File: src/rtl/run_monitor_pkg.sv
// Shared types and constants for the run monitor.
// State encoding, saturating increment, default completion marker.
package run_monitor_pkg;

    typedef enum logic [1:0] {
        IDLE    = 2'd0,
        RUN     = 2'd1,
        DONE    = 2'd2,
        TIMEOUT = 2'd3
    } state_t;

    localparam int DEF_DONE_REG   = 1;
    localparam int DEF_DONE_VALUE = 1;

    // Works on a 64-bit carrier; w selects the live width (1..64).
    function automatic logic [63:0] sat_inc(
        input logic [63:0] v,
        input int unsigned w
    );
        logic [63:0] top;
        top = {64{1'b1}} >> (64 - w);
        return (v >= top) ? top : v + 64'd1;
    endfunction

endpackage

File: src/rtl/run_monitor_sat_counter.sv
// Saturating up-counter with synchronous clear.
// Holds at all-ones instead of wrapping.
module sat_counter
    import run_monitor_pkg::*;
#(
    parameter int W = 32
) (
    input  logic         clk,
    input  logic         rst,
    input  logic         clr,
    input  logic         inc,
    output logic [W-1:0] q
);

    logic [W-1:0] nxt;

    assign nxt = W'(sat_inc(64'(q), W));

    always_ff @(posedge clk) begin
        if (rst || clr) begin
            q <= '0;
        end else if (inc) begin
            q <= nxt;
        end
    end

endmodule

File: src/rtl/run_monitor.sv
// Run monitor: snoops regfile writes, detects completion, freezes results.
// Define RUN_MONITOR_TIMEOUT_EN to add the cycle-limit TIMEOUT exit.
module run_monitor
    import run_monitor_pkg::*;
#(
    parameter int DATA_W      = 32,
    parameter int ADDR_W      = 5,
    parameter int DONE_REG    = DEF_DONE_REG,
    parameter int DONE_VALUE  = DEF_DONE_VALUE,
    parameter int RES_BASE    = 2,
    parameter int NUM_RES     = 2,
    parameter int CNT_W       = 32,
    parameter int TIMEOUT_CYC = 100000
) (
    input  logic                      clk,
    input  logic                      rst,
    input  logic                      start,
    input  logic                      wr_en,
    input  logic [ADDR_W-1:0]         wr_addr,
    input  logic [DATA_W-1:0]         wr_data,
    input  logic                      retire,
    output logic                      busy,
    output logic                      done,
    output logic                      timeout,
    output logic [NUM_RES*DATA_W-1:0] result,
    output logic [CNT_W-1:0]          cycle_count,
    output logic [CNT_W-1:0]          instr_count
);

    state_t state;
    state_t nxt_state;

    logic in_run;
    logic arm;
    logic fin;
    logic snoop;
    int   idx;

    logic [NUM_RES-1:0][DATA_W-1:0] shadow;

    assign in_run = (state == RUN);
    assign arm    = start && !in_run;
    assign fin    = in_run && wr_en
                 && (wr_addr == ADDR_W'(DONE_REG))
                 && (wr_data == DATA_W'(DONE_VALUE));
    assign idx    = int'(wr_addr) - RES_BASE;
    // x0 is hardwired zero, so a write to it never reaches a slot.
    assign snoop  = in_run && wr_en && (wr_addr != '0)
                 && (idx >= 0) && (idx < NUM_RES);

`ifdef RUN_MONITOR_TIMEOUT_EN
    localparam logic [63:0] CMAX = {64{1'b1}} >> (64 - CNT_W);
    localparam bit TO_OK = (TIMEOUT_CYC >= 1)
                        && (64'(TIMEOUT_CYC - 1) < CMAX);

    logic to_hit;
    // Fires in the RUN cycle whose increment lands on the limit.
    assign to_hit = TO_OK && in_run
                 && (cycle_count == CNT_W'(TIMEOUT_CYC - 1));
`endif

    always_ff @(posedge clk) begin
        if (rst) begin
            state <= IDLE;
        end else begin
            state <= nxt_state;
        end
    end

    always_comb begin
        nxt_state = state;
        unique case (state)
            IDLE: begin
                if (start) nxt_state = RUN;
            end
            RUN: begin
                if (fin) begin
                    nxt_state = DONE;
                end
`ifdef RUN_MONITOR_TIMEOUT_EN
                else if (to_hit) begin
                    nxt_state = TIMEOUT;
                end
`endif
            end
            DONE, TIMEOUT: begin
                if (start) nxt_state = RUN;
            end
            default: nxt_state = IDLE;
        endcase
    end

    always_comb begin
        busy = (state == RUN);
        done = (state == DONE);
`ifdef RUN_MONITOR_TIMEOUT_EN
        timeout = (state == TIMEOUT);
`else
        timeout = 1'b0;
`endif
    end

    always_ff @(posedge clk) begin
        if (rst || arm) begin
            shadow <= '0;
        end else if (snoop) begin
            for (int k = 0; k < NUM_RES; k++) begin
                if (idx == k) shadow[k] <= wr_data;
            end
        end
    end

    assign result = shadow;

    sat_counter #(.W(CNT_W)) u_cyc (
        .clk (clk),
        .rst (rst),
        .clr (arm),
        .inc (in_run),
        .q   (cycle_count)
    );

    sat_counter #(.W(CNT_W)) u_ins (
        .clk (clk),
        .rst (rst),
        .clr (arm),
        .inc (in_run && retire),
        .q   (instr_count)
    );

endmodule

File: config.mk
export PLATFORM = asap7
export DESIGN_NAME = run_monitor
export DESIGN_NICKNAME = d
export VERILOG_FILES = /design/src/rtl/run_monitor_pkg.sv /design/src/rtl/run_monitor_sat_counter.sv /design/src/rtl/run_monitor.sv
export SDC_FILE = /design/constraint.sdc
export NUM_CORES = 1
export LEC_CHECK = 0
export BUFFER_PORTS_ARGS = -buffer_cell BUFx2_ASAP7_75t_R
export CAP_MARGIN = 0
export CORE_MARGIN = 0.75
export CORE_UTILIZATION = 30
export CORNER = TC
export CTS_BUF_LIST = BUFx4_ASAP7_75t_R
export DETAILED_ROUTE_END_ITERATION = 12
export HOLD_SLACK_MARGIN = 15.0
export PLACE_DENSITY_LB_ADDON = 0.1
export RECOVER_POWER = 50
export SYNTH_ARGS = -nofsm -noshare
export SYNTH_HDL_FRONTEND = slang
export SYNTH_HIERARCHICAL = 1
export SYNTH_MINIMUM_KEEP_SIZE = 0
export SYNTH_SLANG_ARGS = --single-unit
File: constraint.sdc
# times in ps, capacitances in fF
create_clock -name clk -period 310 [get_ports clk]
set_input_delay 31 -clock clk [delete_from_list [all_inputs] [get_ports clk]]
set_output_delay 31 -clock clk [all_outputs]
set_load 1 [all_outputs]
After elaboration in Yosys (flattened, before gate mapping)

Index checks and enable logic that the tools add are counted.

Bits in registers: 130
Input bits: 42
Output and inout port bits: 131
Logic and storage cells: 42

Add/sub/neg operators: 3
$lt $le $gt $ge: 4
Equal/unequal tests: 8
Multiplexer cells: 5
Reductions and logical operators: 17

Operators with widths:

| operator                                                   | count |
|---|---|
| adder 32 x 1 -> 32 bit, second input constant              | 2 |
| >= comparator 32 bit, second input constant                | 2 |
| two-way mux 32 bit                                         | 2 |
| equality test 32 x 1 -> 1 bit, second input constant       | 1 |
| logical NOT 32 bit                                         | 1 |
| logical AND 1 bit                                          | 8 |
| equality test 6 x 2 -> 1 bit, second input constant        | 1 |
| >= comparator 6 x 1 -> 1 bit, second input constant        | 1 |
| less-than comparator 6 x 3 -> 1 bit, second input constant | 1 |
| AND reduction 2 bit                                        | 3 |
| subtractor 5 x 2 -> 6 bit, second input constant           | 1 |
| equality test 5 x 1 -> 1 bit, second input constant        | 1 |
| nonzero test 5 bit                                         | 1 |
| equality test 2 bit, second input constant                 | 2 |
| two-way mux 2 bit                                          | 2 |
| inequality test 2 x 1 -> 1 bit, second input constant      | 2 |
| case mux 2 bit (2 select lines)                            | 1 |
| OR reduction 3 bit                                         | 1 |
| equality test 2 x 1 -> 1 bit, second input constant        | 1 |
| logical NOT 2 bit                                          | 1 |
| logical NOT 1 bit                                          | 1 |
| logical OR 1 bit                                           | 1 |

Logic depth before layout (Yosys ltp)

Gate-level depths: netlist of run 1.

Depth after elaboration: 6
Mapped depth: 11

By module

The synthesis of run 1 kept the hierarchy.

Modules (own cells, without submodules):

| module      | times used | cells an instance | area an instance (µm²) | seq. area each (µm²) |
|---|---|---|---|---|
| sat_counter | 2          | 210               | 26.798                 | 9.331 |
| run_monitor | 1          | 322               | 41.101                 | 19.246 |

Worst setup path before layout of run 1

OpenSTA, ideal clock, no wires.

Path type: reg-to-reg
From: reg state[0]
To: reg u_cyc.q[19]
Arrival time: 329.6 ps
Slack: -37.6 ps
Stages on the path, launching flop included: 12
Cell sequence: DFFHQNx1 -> INVx1 -> NAND2x1 -> INVx1 -> INVx1 -> OR3x1 -> BUFx2 -> OR5x1 -> NOR2x1 -> BUFx6f -> BUFx6f -> OA21x2

Cells in the longest elaborated chain, start to end: 4

RTL lines:

| item                           | line                          | source |
|---|---|---|
| start: declaration             | run_monitor.sv:30             | `state_t state;` |
| start signal: assignment       | run_monitor.sv:66             | `state <= nxt_state;` |
| equality test 2 x 1 -> 1 bit * | n/a                           |  |
| named net busy                 | run_monitor.sv:22             | `output logic busy,` |
| logical NOT 1 bit              | run_monitor.sv:42             | `assign arm = start && !in_run;` |
| logical AND 1 bit              | run_monitor.sv:42             |  |
| logical OR 1 bit               | run_monitor_sat_counter.sv:20 | `if (rst \|\| clr) begin` |
| end signal: assignment         | run_monitor_sat_counter.sv:23 | `q <= nxt;` |
| end: declaration               | run_monitor_sat_counter.sv:12 | `output logic [W-1:0] q` |

The timed path passes the listed nets; every way through them passes the cells marked *.
A chain may end at the register's enable or synchronous reset.

Final worst setup path of run 1

From: reg u_ins.q[2]
To: reg u_ins.q[28]

Cells in the longest elaborated chain, start to end: 2

RTL lines:

| item                                                                  | line                          | source |
|---|---|---|
| start: declaration                                                    | run_monitor_sat_counter.sv:12 |  |
| start signal: assignment                                              | run_monitor_sat_counter.sv:23 |  |
| adder 32 x 1 -> 32 bit / >= comparator 32 bit (equally long branches) | run_monitor_pkg.sv:22         | `return (v >= top) ? top : v + 64'd1;` |
| two-way mux 32 bit *                                                  | run_monitor_pkg.sv:22         |  |

Mark *: on every way between the ends. The rest lies on a longest branch, timed or not.

==> qor.tcl, run 1 <==
set qor(status) {complete, no violations}
set qor(m4WireLength_um) 190
set qor(port-buffer-count) 171
set qor(first_pass_iters) 4
set qor(m3_wirelength_um) 1110
set qor(cpMaxStageDelayCell) {DFFHQNx1_ASAP7_75t_R}
set qor(numCtsBuffers) 17
set qor(wire_length_of_the_first_global_routing_pass_um) 3810
set qor(num-nets-final) 1062
set qor(pre_cts_slack_ps) -5.18
set qor(worstPathArrival_ps) 373
set qor(yosysSeqAreaShare_pct) 40.0
set qor(clockRootBuffer) {BUFx4_ASAP7_75t_R}
set qor(postRouteAntennaNets) 0
set qor(fmax_ghz) 3.23
set qor(first_global_vias) 7310
set qor(fin_skew_ps) 6.67
set qor(cts_htree_levels) 4
set qor(yosysUniqueCellTypes) 25
set qor(timing_worst_slew_pin_value_ps) 109
set qor(ys_warns) 34
set qor(fp-row-count) 65
set qor(final_wirelength_um) 2540
set qor(report.final.setup_viol) 0
set qor(worst_min_delay_path_class) {input port to flop}
set qor(floorplan.initialDensity_pct) 30.5
set qor(grt_start_max_net_pins) 65
set qor(area.growth.synth_to_final_pct) 28.9
set qor(power_density_mw_per_mm2) 7170
set qor(post-route-period-util_pct) 100
set qor(num-fill-cells) 1615
set qor(unrepaired_setup_endpoints_after_global_routing) {true}
set qor(cellLeakagePower_nw) 134
set qor(worst_skew_pair_later_pin_latency_ps) 78
set qor(core_um2) 311
set qor(cell_by_cell_trace_of_the_critical_path) {OR5x1 > OR4x1 > BUFx6f > OR4x1 > BUFx3 > NOR3x1 > OA31x2}
set qor(yosysTopAreaCell) {DFFHQNx1_ASAP7_75t_R}
set qor(clkSinkCount) 130
set qor(postSynthAreaPerCell_um2) 0.128
set qor(vdd.ir_drop.worst_mv) 2.98
set qor(syn-instance-count) 742
set qor(place.gp.congestion) 0.533
set qor(register_bit_count_reported_by_yosys) 130
set qor(globalRouteTotalUtil_pct) 8.24
set qor(grt_overflow_total) 0
set qor(ios) 173
set qor(post_synth_main_area_contributors) {DFFHQNx1_ASAP7_75t_R (40%), OR4x1_ASAP7_75t_R (8.6%), OA211x2_ASAP7_75t_R (7.9%)}
set qor(period_needed_ps) 310
set qor(finalHoldViolCount) 0
set qor(critPathMaxStageDelay_ps) 57
set qor(timing.critical_path.required_ps) 373
set qor(worst-setup-path-type) {flop to flop}
set qor(crit_fanout) 10
set qor(fraction_of_final_layout_cells_sized_beyond_drive_strength_1_pct) 52.5
set qor(timing.final.ws_setup_ps) 0.00772
set qor(fin_tns_setup_ps) 0
set qor(mostFrequentLayoutCells) {BUFx2_ASAP7_75t_R (216), INVx1_ASAP7_75t_R (136), DFFHQNx1_ASAP7_75t_R (130)}
set qor(insertedDiodeCount) 0
set qor(cts_tree) {done}
set qor(avgViaCountPerCell) 6.67
set qor(cts-root-to-sink-buffers) 2
set qor(drt_drc_violations_left) 0
set qor(dieHeight_um) 19.3
set qor(vias) 7759
set qor(route.detailed.wl_per_inst_um) 2.18
set qor(detailedRoute.firstIterationViolations) 134
set qor(design.die.area_um2) 371
set qor(worst_path_most_repeated_cell) {OR4x1_ASAP7_75t_R}
set qor(floorplan.die.width_um) 19.3
set qor(timing_max_transition_violations_final) 0
set qor(start_kind) {flop}
set qor(critical_path.endpoint_type) {flop}
set qor(dp_hpwl_um) 1850
set qor(m2Wirelength_um) 1140
set qor(clkTransAtPathRegs_ps) 26
set qor(postSynthNetCount) 784
set qor(relSlewSlack_pct) 66.0
set qor(most_common_library_cell_in_the_layout_ignoring_fill_and_taps) {BUFx2_ASAP7_75t_R}
set qor(synthDominantCellAreaShare_pct) 40.0
set qor(syn-cell-area_um2) 94.7
set qor(maxCapViolations) 0
[registers in the layout, summed over array words and instances, names as in the netlist]
register,flops
result,64
u_cyc/q,32
u_ins/q,32
state,2
[logic make-up (layout without fill, tap and decap cells)]
| family | count (synthesis) | count (layout) | share of synthesized area, % |
|---|---|---|---|
| and+or+nand+nor | 226 | 226 | 23.3 |
| buffers and inverters | 191 | 482 | 11.1 |
| AOI/OAI and AO/OA | 146 | 146 | 17.2 |
| DFF | 130 | 130 | 40.0 |
| xor gates and xnor gates | 48 | 48 | 8.28 |
| other | 1 | 1 | 0.0462 |
[path summary, 6_finish.rpt]
kind	to	depth (start not counted)	slack, ps	startpoint
worst min register to register	u_ins/q[31]	1	63	u_ins/q[31]
worst max register to register	u_ins/q[28]	7	0.008	u_ins/q[2]
worst max-delay path	u_ins/q[28]	7	0.008	u_ins/q[2]
worst min-delay path	state[1]	5	19	rst
[per-layer routing]
layer	track usage, %	share of wire, %
M4	3.46	7.5
M7	0	0
M5	2.34	3.8
M3	14.8	44
M6	0	0
M2	19.9	45
[final cells by class]
class                      count  area [um2]  area share, %
timing repair buffer         310        24.8           20.4
clock buffer                  19        1.94           1.59
inverter                     140        6.23           5.10
tie                            1      0.0437         0.0358
multi-input combinational    420        46.4           38.0
tap                          130        3.79           3.11
clock inverter                13       0.889          0.729
sequential                   130        37.9           31.1
[what timing repair did]
action | CTS | global route
endpoints found under the hold margin | 71 | 1
setup buffers | 2 | 10
hold buffers | 41 | 4
setup endpoints to repair | 4 | 40
resized for setup | 0 | 5
cloned | 0 | 1
pin swaps | 8 | 15
[power by group]
part / internal [mW] / leakage, nW / switching [mW] / total (mW)
Combinational: 0.0273 / 102 / 0.0346 / 0.0620
Clock: 0.123 / 3.16 / 0.195 / 0.317
Sequential: 0.495 / 28.4 / 0.00127 / 0.496
Total: 0.645 / 134 / 0.230 / 0.876
[synthesized netlist by cell type]
cell type / number
AND3x1_ASAP7_75t_R: 1
BUFx2_ASAP7_75t_R: 35
OR3x1_ASAP7_75t_R: 74
XNOR2x1_ASAP7_75t_R: 10
XNOR2x2_ASAP7_75t_R: 38
AND4x1_ASAP7_75t_R: 2
OAI21x1_ASAP7_75t_R: 7
OR4x1_ASAP7_75t_R: 80
OA21x2_ASAP7_75t_R: 64
OR2x2_ASAP7_75t_R: 15
NOR2x1_ASAP7_75t_R: 13
AOI211x1_ASAP7_75t_R: 2
TIELOx1_ASAP7_75t_R: 1
NOR3x1_ASAP7_75t_R: 7
BUFx6f_ASAP7_75t_R: 8
AND2x2_ASAP7_75t_R: 10
OA31x2_ASAP7_75t_R: 2
AOI21x1_ASAP7_75t_R: 3
NAND2x1_ASAP7_75t_R: 4
INVx1_ASAP7_75t_R: 140
AO21x1_ASAP7_75t_R: 4
DFFHQNx1_ASAP7_75t_R: 130
OA211x2_ASAP7_75t_R: 64
OR5x1_ASAP7_75t_R: 20
BUFx3_ASAP7_75t_R: 8
[through the flow]
step | utilization [%] | total power [mW] | std cells | area, um2 | hold slack (ps)
final | 39.3 | 0.876 | 1163 | 122 | 19.2
after CTS | 38.8 | 0.882 | 1148 | 121 | 15.9
after global placement | 36.9 | 0.571 | 1073 | 115 | 62.0
after floorplan | - | 0.547 | 742 | 95.2 | 41.2
after global routing | 39.3 | 0.901 | 1163 | 122 | 15.3
after detailed placement | 36.9 | 0.571 | 1073 | 115 | 63.0
[critical path, delay by kind of cell, from the launching register on]
kind	cells	cell delay, ps
DFF	1	57
buffers and inverters	2	50
AOI/OAI and AO/OA	1	27
and+or+nand+nor	4	160
Note: power is estimated with default switching activity, not from simulation.
==> inputs of run 2 (changes only) <==
--- a/config.mk
+++ b/config.mk
@@ -5,9 +5,9 @@
 export SDC_FILE = /design/constraint.sdc
 export NUM_CORES = 1
 export LEC_CHECK = 0
-export BUFFER_PORTS_ARGS = -buffer_cell BUFx2_ASAP7_75t_R
+export BUFFER_PORTS_ARGS = -buffer_cell BUFx3_ASAP7_75t_R
 export CAP_MARGIN = 0
-export CORE_MARGIN = 0.75
+export CORE_MARGIN = 2
 export CORE_UTILIZATION = 30
 export CORNER = TC
 export CTS_BUF_LIST = BUFx4_ASAP7_75t_R
==> qor.tcl, run 2 (synthesized netlist as in run 1, its figures left out) <==
set qor(floorplan.die.width_um) 21.8 ;# was 19.3 um
set qor(reg2reg_depth) 7 ;# unchanged
set qor(critical_path.endpoint_type) {flop} ;# unchanged
set qor(clkSinkCount) 130 ;# unchanged
set qor(post-layout-total-power_mw) 0.877 ;# was 0.876 mW
set qor(max_reg_flops) 64 ;# unchanged
set qor(place.gp.congestion) 0.555 ;# was 0.533
set qor(vdd.ir_drop.worst_mv) 2.61 ;# was 2.98 mV
set qor(crit_fanout) 8 ;# was 10
set qor(port-buffer-count) 171 ;# unchanged
set qor(first_pass_iters) 4 ;# unchanged
set qor(cellLeakagePower_nw) 141 ;# was 134 nW
set qor(floorplan.initialDensity_pct) 30.5 ;# unchanged
set qor(report.final.setup_viol) 0 ;# unchanged
set qor(final_wirelength_um) 2780 ;# was 2540 um
set qor(start_kind) {flop} ;# unchanged
set qor(wire_length_of_the_first_global_routing_pass_um) 4180 ;# was 3810 um
set qor(maxCapViolations) 0 ;# unchanged
set qor(dieHeight_um) 21.8 ;# was 19.3 um
set qor(design.die.area_um2) 474 ;# was 371 um2
set qor(postRouteAntennaNets) 0 ;# unchanged
set qor(avgViaCountPerCell) 6.59 ;# was 6.67
set qor(core_um2) 311 ;# unchanged
set qor(timing.critical_path.required_ps) 373 ;# about the same
set qor(cts_tree) {done} ;# unchanged
set qor(globalRouteTotalUtil_pct) 6.97 ;# was 8.24%
set qor(worstPathArrival_ps) 372 ;# was 373 ps
set qor(grt_overflow_total) 0 ;# unchanged
set qor(final_core_utilization_pct) 40.5 ;# was 39.3%
set qor(vias) 7897 ;# was 7759
set qor(insertedDiodeCount) 0 ;# unchanged
set qor(finalHoldViolCount) 0 ;# unchanged
set qor(route.detailed.wl_per_inst_um) 2.32 ;# was 2.18 um
set qor(unrepaired_setup_endpoints_after_global_routing) {true} ;# unchanged
set qor(detailedRoute.firstIterationViolations) 141 ;# was 134
set qor(clockRootBuffer) {BUFx4_ASAP7_75t_R} ;# unchanged
set qor(power_density_mw_per_mm2) 6970 ;# was 7170 mW/mm2
set qor(fmax_ghz) 3.24 ;# was 3.23 GHz
set qor(worst-setup-path-type) {flop to flop} ;# unchanged
set qor(fin_worst_hold_slack_ps) 19.5 ;# was 19.2 ps
set qor(timing_max_transition_violations_final) 0 ;# unchanged
set qor(fin_skew_ps) 6.34 ;# was 6.67 ps
set qor(most_common_library_cell_in_the_layout_ignoring_fill_and_taps) {BUFx3_ASAP7_75t_R} ;# was BUFx2_ASAP7_75t_R
set qor(cts_htree_levels) 4 ;# unchanged
set qor(relSlewSlack_pct) 65.6 ;# was 66.0%
set qor(first_global_vias) 7436 ;# was 7310
set qor(drt_drc_violations_left) 0 ;# unchanged
set qor(post-route-period-util_pct) 99.6 ;# was 100%
set qor(clkTransAtPathRegs_ps) 22 ;# was 26 ps
set qor(area.growth.synth_to_final_pct) 32.8 ;# was 28.9%
set qor(dp_hpwl_um) 2120 ;# was 1850 um
set qor(period_needed_ps) 309 ;# was 310 ps
set qor(fp-row-count) 65 ;# unchanged
set qor(cts-root-to-sink-buffers) 2 ;# unchanged
set qor(numCtsBuffers) 17 ;# unchanged
set qor(ios) 173 ;# unchanged
set qor(hold-path-cell-count) 5 ;# unchanged
set qor(status) {complete, no violations} ;# unchanged
set qor(fraction_of_final_layout_cells_sized_beyond_drive_strength_1_pct) 54.1 ;# was 52.5%
set qor(num-nets-final) 1097 ;# was 1062
set qor(mostFrequentLayoutCells) {BUFx3_ASAP7_75t_R (169), BUFx2_ASAP7_75t_R (162), INVx1_ASAP7_75t_R (136)} ;# was BUFx2_ASAP7_75t_R (216), INVx1_ASAP7_75t_R (136), DFFHQNx1_ASAP7_75t_R (130)
set qor(grt_start_max_net_pins) 35 ;# was 65
set qor(worst_skew_pair_later_pin_latency_ps) 78 ;# about the same
set qor(worst_min_delay_path_class) {input port to flop} ;# unchanged
set qor(timing_worst_slew_pin_value_ps) 110 ;# was 109 ps
[run 2: changes by cell type in the layout (fill, tap and decap cells not counted), sizes merged]
cell | before | now
BUF | 329 | 363
INV | 153 | 154
[run 2: power by group]
part	switching, mW	internal [mW]
combinational	0.0366	0.0349
clock	0.192	0.117
sequential	0.00116	0.495
total	0.229	0.647
[run 2: metrics by stage]
step | setup slack [ps] | TNS (ps) | std cells | instance area, um2
6_report | 1.14 | 0 | 1198 | 126
5_1_grt | -4.76 | -40.7 | 1198 | 126
4_1_cts | 0.774 | 0 | 1181 | 126
3_5_place_dp | -14.5 | -21.4 | 1081 | 118
3_3_place_gp | -14.9 | -19.5 | 1081 | 118
2_1_floorplan | -2.35 | -23.5 | 742 | 95.2
[run 2: timing repair]
item,4_1_cts,5_1_grt
gates resized for setup,1,5
pin swaps,3,19
setup buffers,2,7
hold buffers,66,8
cloned,0,2
hold endpoints to repair,71,7
setup endpoints to repair,4,12
[run 2: path summary, 6_finish.rpt]
kind               start          end  slack [ps]
max           u_ins/q[5]  u_ins/q[28]           1
min          wr_data[30]     state[1]          19
max reg2reg   u_ins/q[5]  u_ins/q[28]           1
min reg2reg  u_ins/q[31]  u_ins/q[31]          64
[run 2: routing by layer]
metal	wire length, um	global-route usage [%]	vias to the layer above
M7	0	0	-
M3	1260	13.0	361
M1	-	-	3178
M5	124	2.53	3
M4	209	3.39	121
M2	1180	15.2	4234
M6	4	0	0
[run 2: cell type report]
cell class	instances	area, um2
Tap cell	130	3.79
Tie cell	1	0.0437
Inverter	140	6.23
Timing Repair Buffer	345	28.6
Sequential cell	130	37.9
Clock buffer	18	1.84
Clock inverter	14	0.904
Fill cell	1650	185
Multi-Input combinational cell	420	46.5
[run 2: worst max-delay path, cell delays in order, from the launching register on]
cell and delay, ps:
DFFHQNx1_ASAP7_75t_R 57, OR5x1_ASAP7_75t_R 53, BUFx3_ASAP7_75t_R 24, OR2x2_ASAP7_75t_R 25
OR5x1_ASAP7_75t_R 59, NOR2x2_ASAP7_75t_R 24, BUFx6f_ASAP7_75t_R 25, OA31x2_ASAP7_75t_R 27
==> inputs of run 3 (changes only) <==
--- a/config.mk
+++ b/config.mk
@@ -8,7 +8,7 @@
 export BUFFER_PORTS_ARGS = -buffer_cell BUFx3_ASAP7_75t_R
 export CAP_MARGIN = 0
 export CORE_MARGIN = 2
-export CORE_UTILIZATION = 30
+export CORE_UTILIZATION = 40
 export CORNER = TC
 export CTS_BUF_LIST = BUFx4_ASAP7_75t_R
 export DETAILED_ROUTE_END_ITERATION = 12
==> qor.tcl, run 3 (synthesized netlist as in run 1, its figures left out) <==
set qor(m3_wirelength_um) 1140 ;# was 1260 um
set qor(m4WireLength_um) 243 ;# was 209 um
set qor(cts-root-to-sink-buffers) 2 ;# unchanged
set qor(timing_max_transition_violations_final) 0 ;# unchanged
set qor(unrepaired_setup_endpoints_after_global_routing) {true} ;# unchanged
set qor(start_kind) {flop} ;# unchanged
set qor(vias) 7821 ;# was 7897
set qor(place.gp.congestion) 0.557 ;# was 0.555
set qor(intPower_mw) 0.646 ;# was 0.647 mW
set qor(drt_drc_violations_left) 0 ;# unchanged
set qor(port-buffer-count) 171 ;# unchanged
set qor(wire_length_of_the_first_global_routing_pass_um) 3900 ;# was 4180 um
set qor(first_global_vias) 7304 ;# was 7436
set qor(core_um2) 231 ;# was 311 um2
set qor(avgViaCountPerCell) 6.96 ;# was 6.59
set qor(postRouteAntennaNets) 0 ;# unchanged
set qor(worst_skew_pair_later_pin_latency_ps) 77 ;# was 78 ps
set qor(share_seq_of_total_power_pct) 55.5 ;# was 56.6%
set qor(clockRootBuffer) {BUFx4_ASAP7_75t_R} ;# unchanged
set qor(p_sw_share_pct) 27.8 ;# was 26.2%
set qor(worst-setup-path-type) {flop to flop} ;# unchanged
set qor(clkTransAtPathRegs_ps) 24 ;# was 22 ps
set qor(period_needed_ps) 308 ;# was 309 ps
set qor(clkSinkCount) 130 ;# unchanged
set qor(max_reg_flops) 64 ;# unchanged
set qor(timing.critical_path.required_ps) 382 ;# was 373 ps
set qor(timing_worst_slew_pin_value_ps) 118 ;# was 110 ps
set qor(floorplan.die.width_um) 19.4 ;# was 21.8 um
set qor(status) {complete, no violations} ;# unchanged
set qor(critical_path.endpoint_type) {flop} ;# unchanged
set qor(cts_htree_levels) 4 ;# unchanged
set qor(numCtsBuffers) 17 ;# unchanged
set qor(detailedRoute.firstIterationViolations) 164 ;# was 141
set qor(mostFrequentLayoutCells) {BUFx3_ASAP7_75t_R (157), INVx1_ASAP7_75t_R (136), DFFHQNx1_ASAP7_75t_R (130)} ;# was BUFx3_ASAP7_75t_R (169), BUFx2_ASAP7_75t_R (162), INVx1_ASAP7_75t_R (136)
set qor(cellLeakagePower_nw) 134 ;# was 141 nW
set qor(insertedDiodeCount) 0 ;# unchanged
set qor(maxCapViolations) 0 ;# unchanged
set qor(area.growth.synth_to_final_pct) 27.7 ;# was 32.8%
set qor(finalHoldViolCount) 0 ;# unchanged
set qor(ios) 173 ;# unchanged
set qor(design.die.area_um2) 376 ;# was 474 um2
set qor(worstPathArrival_ps) 380 ;# was 372 ps
set qor(final_wirelength_um) 2530 ;# was 2780 um
set qor(power.share.clock_pct) 37.7 ;# was 35.2%
set qor(worst_min_delay_path_class) {input port to flop} ;# unchanged
set qor(crit_fanout) 5 ;# was 8
set qor(fraction_of_final_layout_cells_sized_beyond_drive_strength_1_pct) 51.3 ;# was 54.1%
set qor(dp_hpwl_um) 1940 ;# was 2120 um
set qor(first_pass_iters) 4 ;# unchanged
set qor(globalRouteTotalUtil_pct) 7.87 ;# was 6.97%
set qor(stdcell_count) 1123 ;# was 1198
set qor(num-fill-cells) 1279 ;# was 1650
set qor(num-nets-final) 1040 ;# was 1097
set qor(grt_start_max_net_pins) 65 ;# was 35
set qor(vdd.ir_drop.worst_mv) 3.24 ;# was 2.61 mV
set qor(most_common_library_cell_in_the_layout_ignoring_fill_and_taps) {BUFx3_ASAP7_75t_R} ;# unchanged
set qor(power.switching_mw) 0.249 ;# was 0.229 mW
set qor(route.detailed.wl_per_inst_um) 2.25 ;# was 2.32 um
set qor(pwr-share-comb_pct) 6.8 ;# was 8.2%
set qor(grt_overflow_total) 0 ;# unchanged
set qor(power_density_mw_per_mm2) 7400 ;# was 6970 mW/mm2
set qor(fmax_ghz) 3.25 ;# was 3.24 GHz
set qor(post-layout-total-power_mw) 0.894 ;# was 0.877 mW
set qor(relSlewSlack_pct) 63.0 ;# was 65.6%
set qor(fp-row-count) 56 ;# was 65
set qor(cts_tree) {done} ;# unchanged
set qor(dieHeight_um) 19.4 ;# was 21.8 um
set qor(fin_skew_ps) 6.77 ;# was 6.34 ps
set qor(floorplan.initialDensity_pct) 41.0 ;# was 30.5%
set qor(final_core_utilization_pct) 52.3 ;# was 40.5%
set qor(m2Wirelength_um) 1030 ;# was 1180 um
set qor(report.final.setup_viol) 0 ;# unchanged
set qor(post-route-period-util_pct) 99.4 ;# was 99.6%
set qor(cell_count_post_placement) 1046 ;# was 1081
run 3: repair_timing:
item	4_1_cts	5_1_grt
gates resized for setup	0	1
hold buffers	39	1
endpoints found under the setup margin	1	17
setup buffers	0	5
pin swaps	1	5
endpoints found under the hold margin	71	1
run 3: cell type report:
type,instances,area (um2),area share (%)
inverters,140,6.24,5.16
flip-flops and latches,130,37.9,31.3
tie cells,1,0.0437,0.0362
repair buffers,288,24.0,19.9
multi-input cells,420,46.4,38.3
well taps,112,3.27,2.70
clock buffers,17,1.74,1.43
clock inverters,15,1.37,1.13
run 3: worst paths after layout:
check	end	slack (ps)	start	cells past startpoint
worst max-delay path	u_cyc/q[30]	2	u_cyc/q[2]	6
worst min-delay path	state[0]	19	rst	5
worst min register to register	u_ins/q[31]	61	u_ins/q[31]	1
worst max register to register	u_cyc/q[30]	2	u_cyc/q[2]	6
run 3: layer usage:
| metal | part of all wire (%) | GRT usage, % | vias to the layer above |
|---|---|---|---|
| M1 | - | - | 3064 |
| M2 | 41 | 17.5 | 4156 |
| M3 | 45 | 14.9 | 478 |
| M4 | 9.6 | 3.55 | 117 |
| M5 | 4.7 | 2.58 | 4 |
| M6 | 0 | 0 | 2 |
| M7 | 0 | 0 | - |
run 3: power groups by stage:
| stage | Combinational, mW | Clock, mW | Sequential [mW] |
|---|---|---|---|
| floorplan | 0.0291 | 0 | 0.518 |
| global placement | 0.0525 | 0 | 0.518 |
| detailed placement | 0.0527 | 0 | 0.518 |
| CTS | 0.0613 | 0.340 | 0.496 |
| global route | 0.0641 | 0.356 | 0.496 |
| finish | 0.0612 | 0.337 | 0.496 |
run 3: critical path: stages, from the launching register on:
cell                  delay (ps)
DFFHQNx1_ASAP7_75t_R          57
OR5x1_ASAP7_75t_R             59
BUFx3_ASAP7_75t_R             26
OR5x1_ASAP7_75t_R             61
OR5x1_ASAP7_75t_R             53
XNOR2x1_ASAP7_75t_R           24
OA21x2_ASAP7_75t_R            24
run 3: per-stage QoR:
stage | setup WS, ps | cell area, um2 | setup TNS, ps | hold slack [ps]
finish | 1.93 | 121 | 0 | 19.1
global route | -3.60 | 121 | -8.70 | 14.8
CTS | 1.59 | 122 | 0 | 15.2
detailed placement | 2.38 | 116 | 0 | 62.3
global placement | 5.73 | 116 | 0 | 61.5
floorplan | -2.35 | 95.2 | -23.5 | 41.2
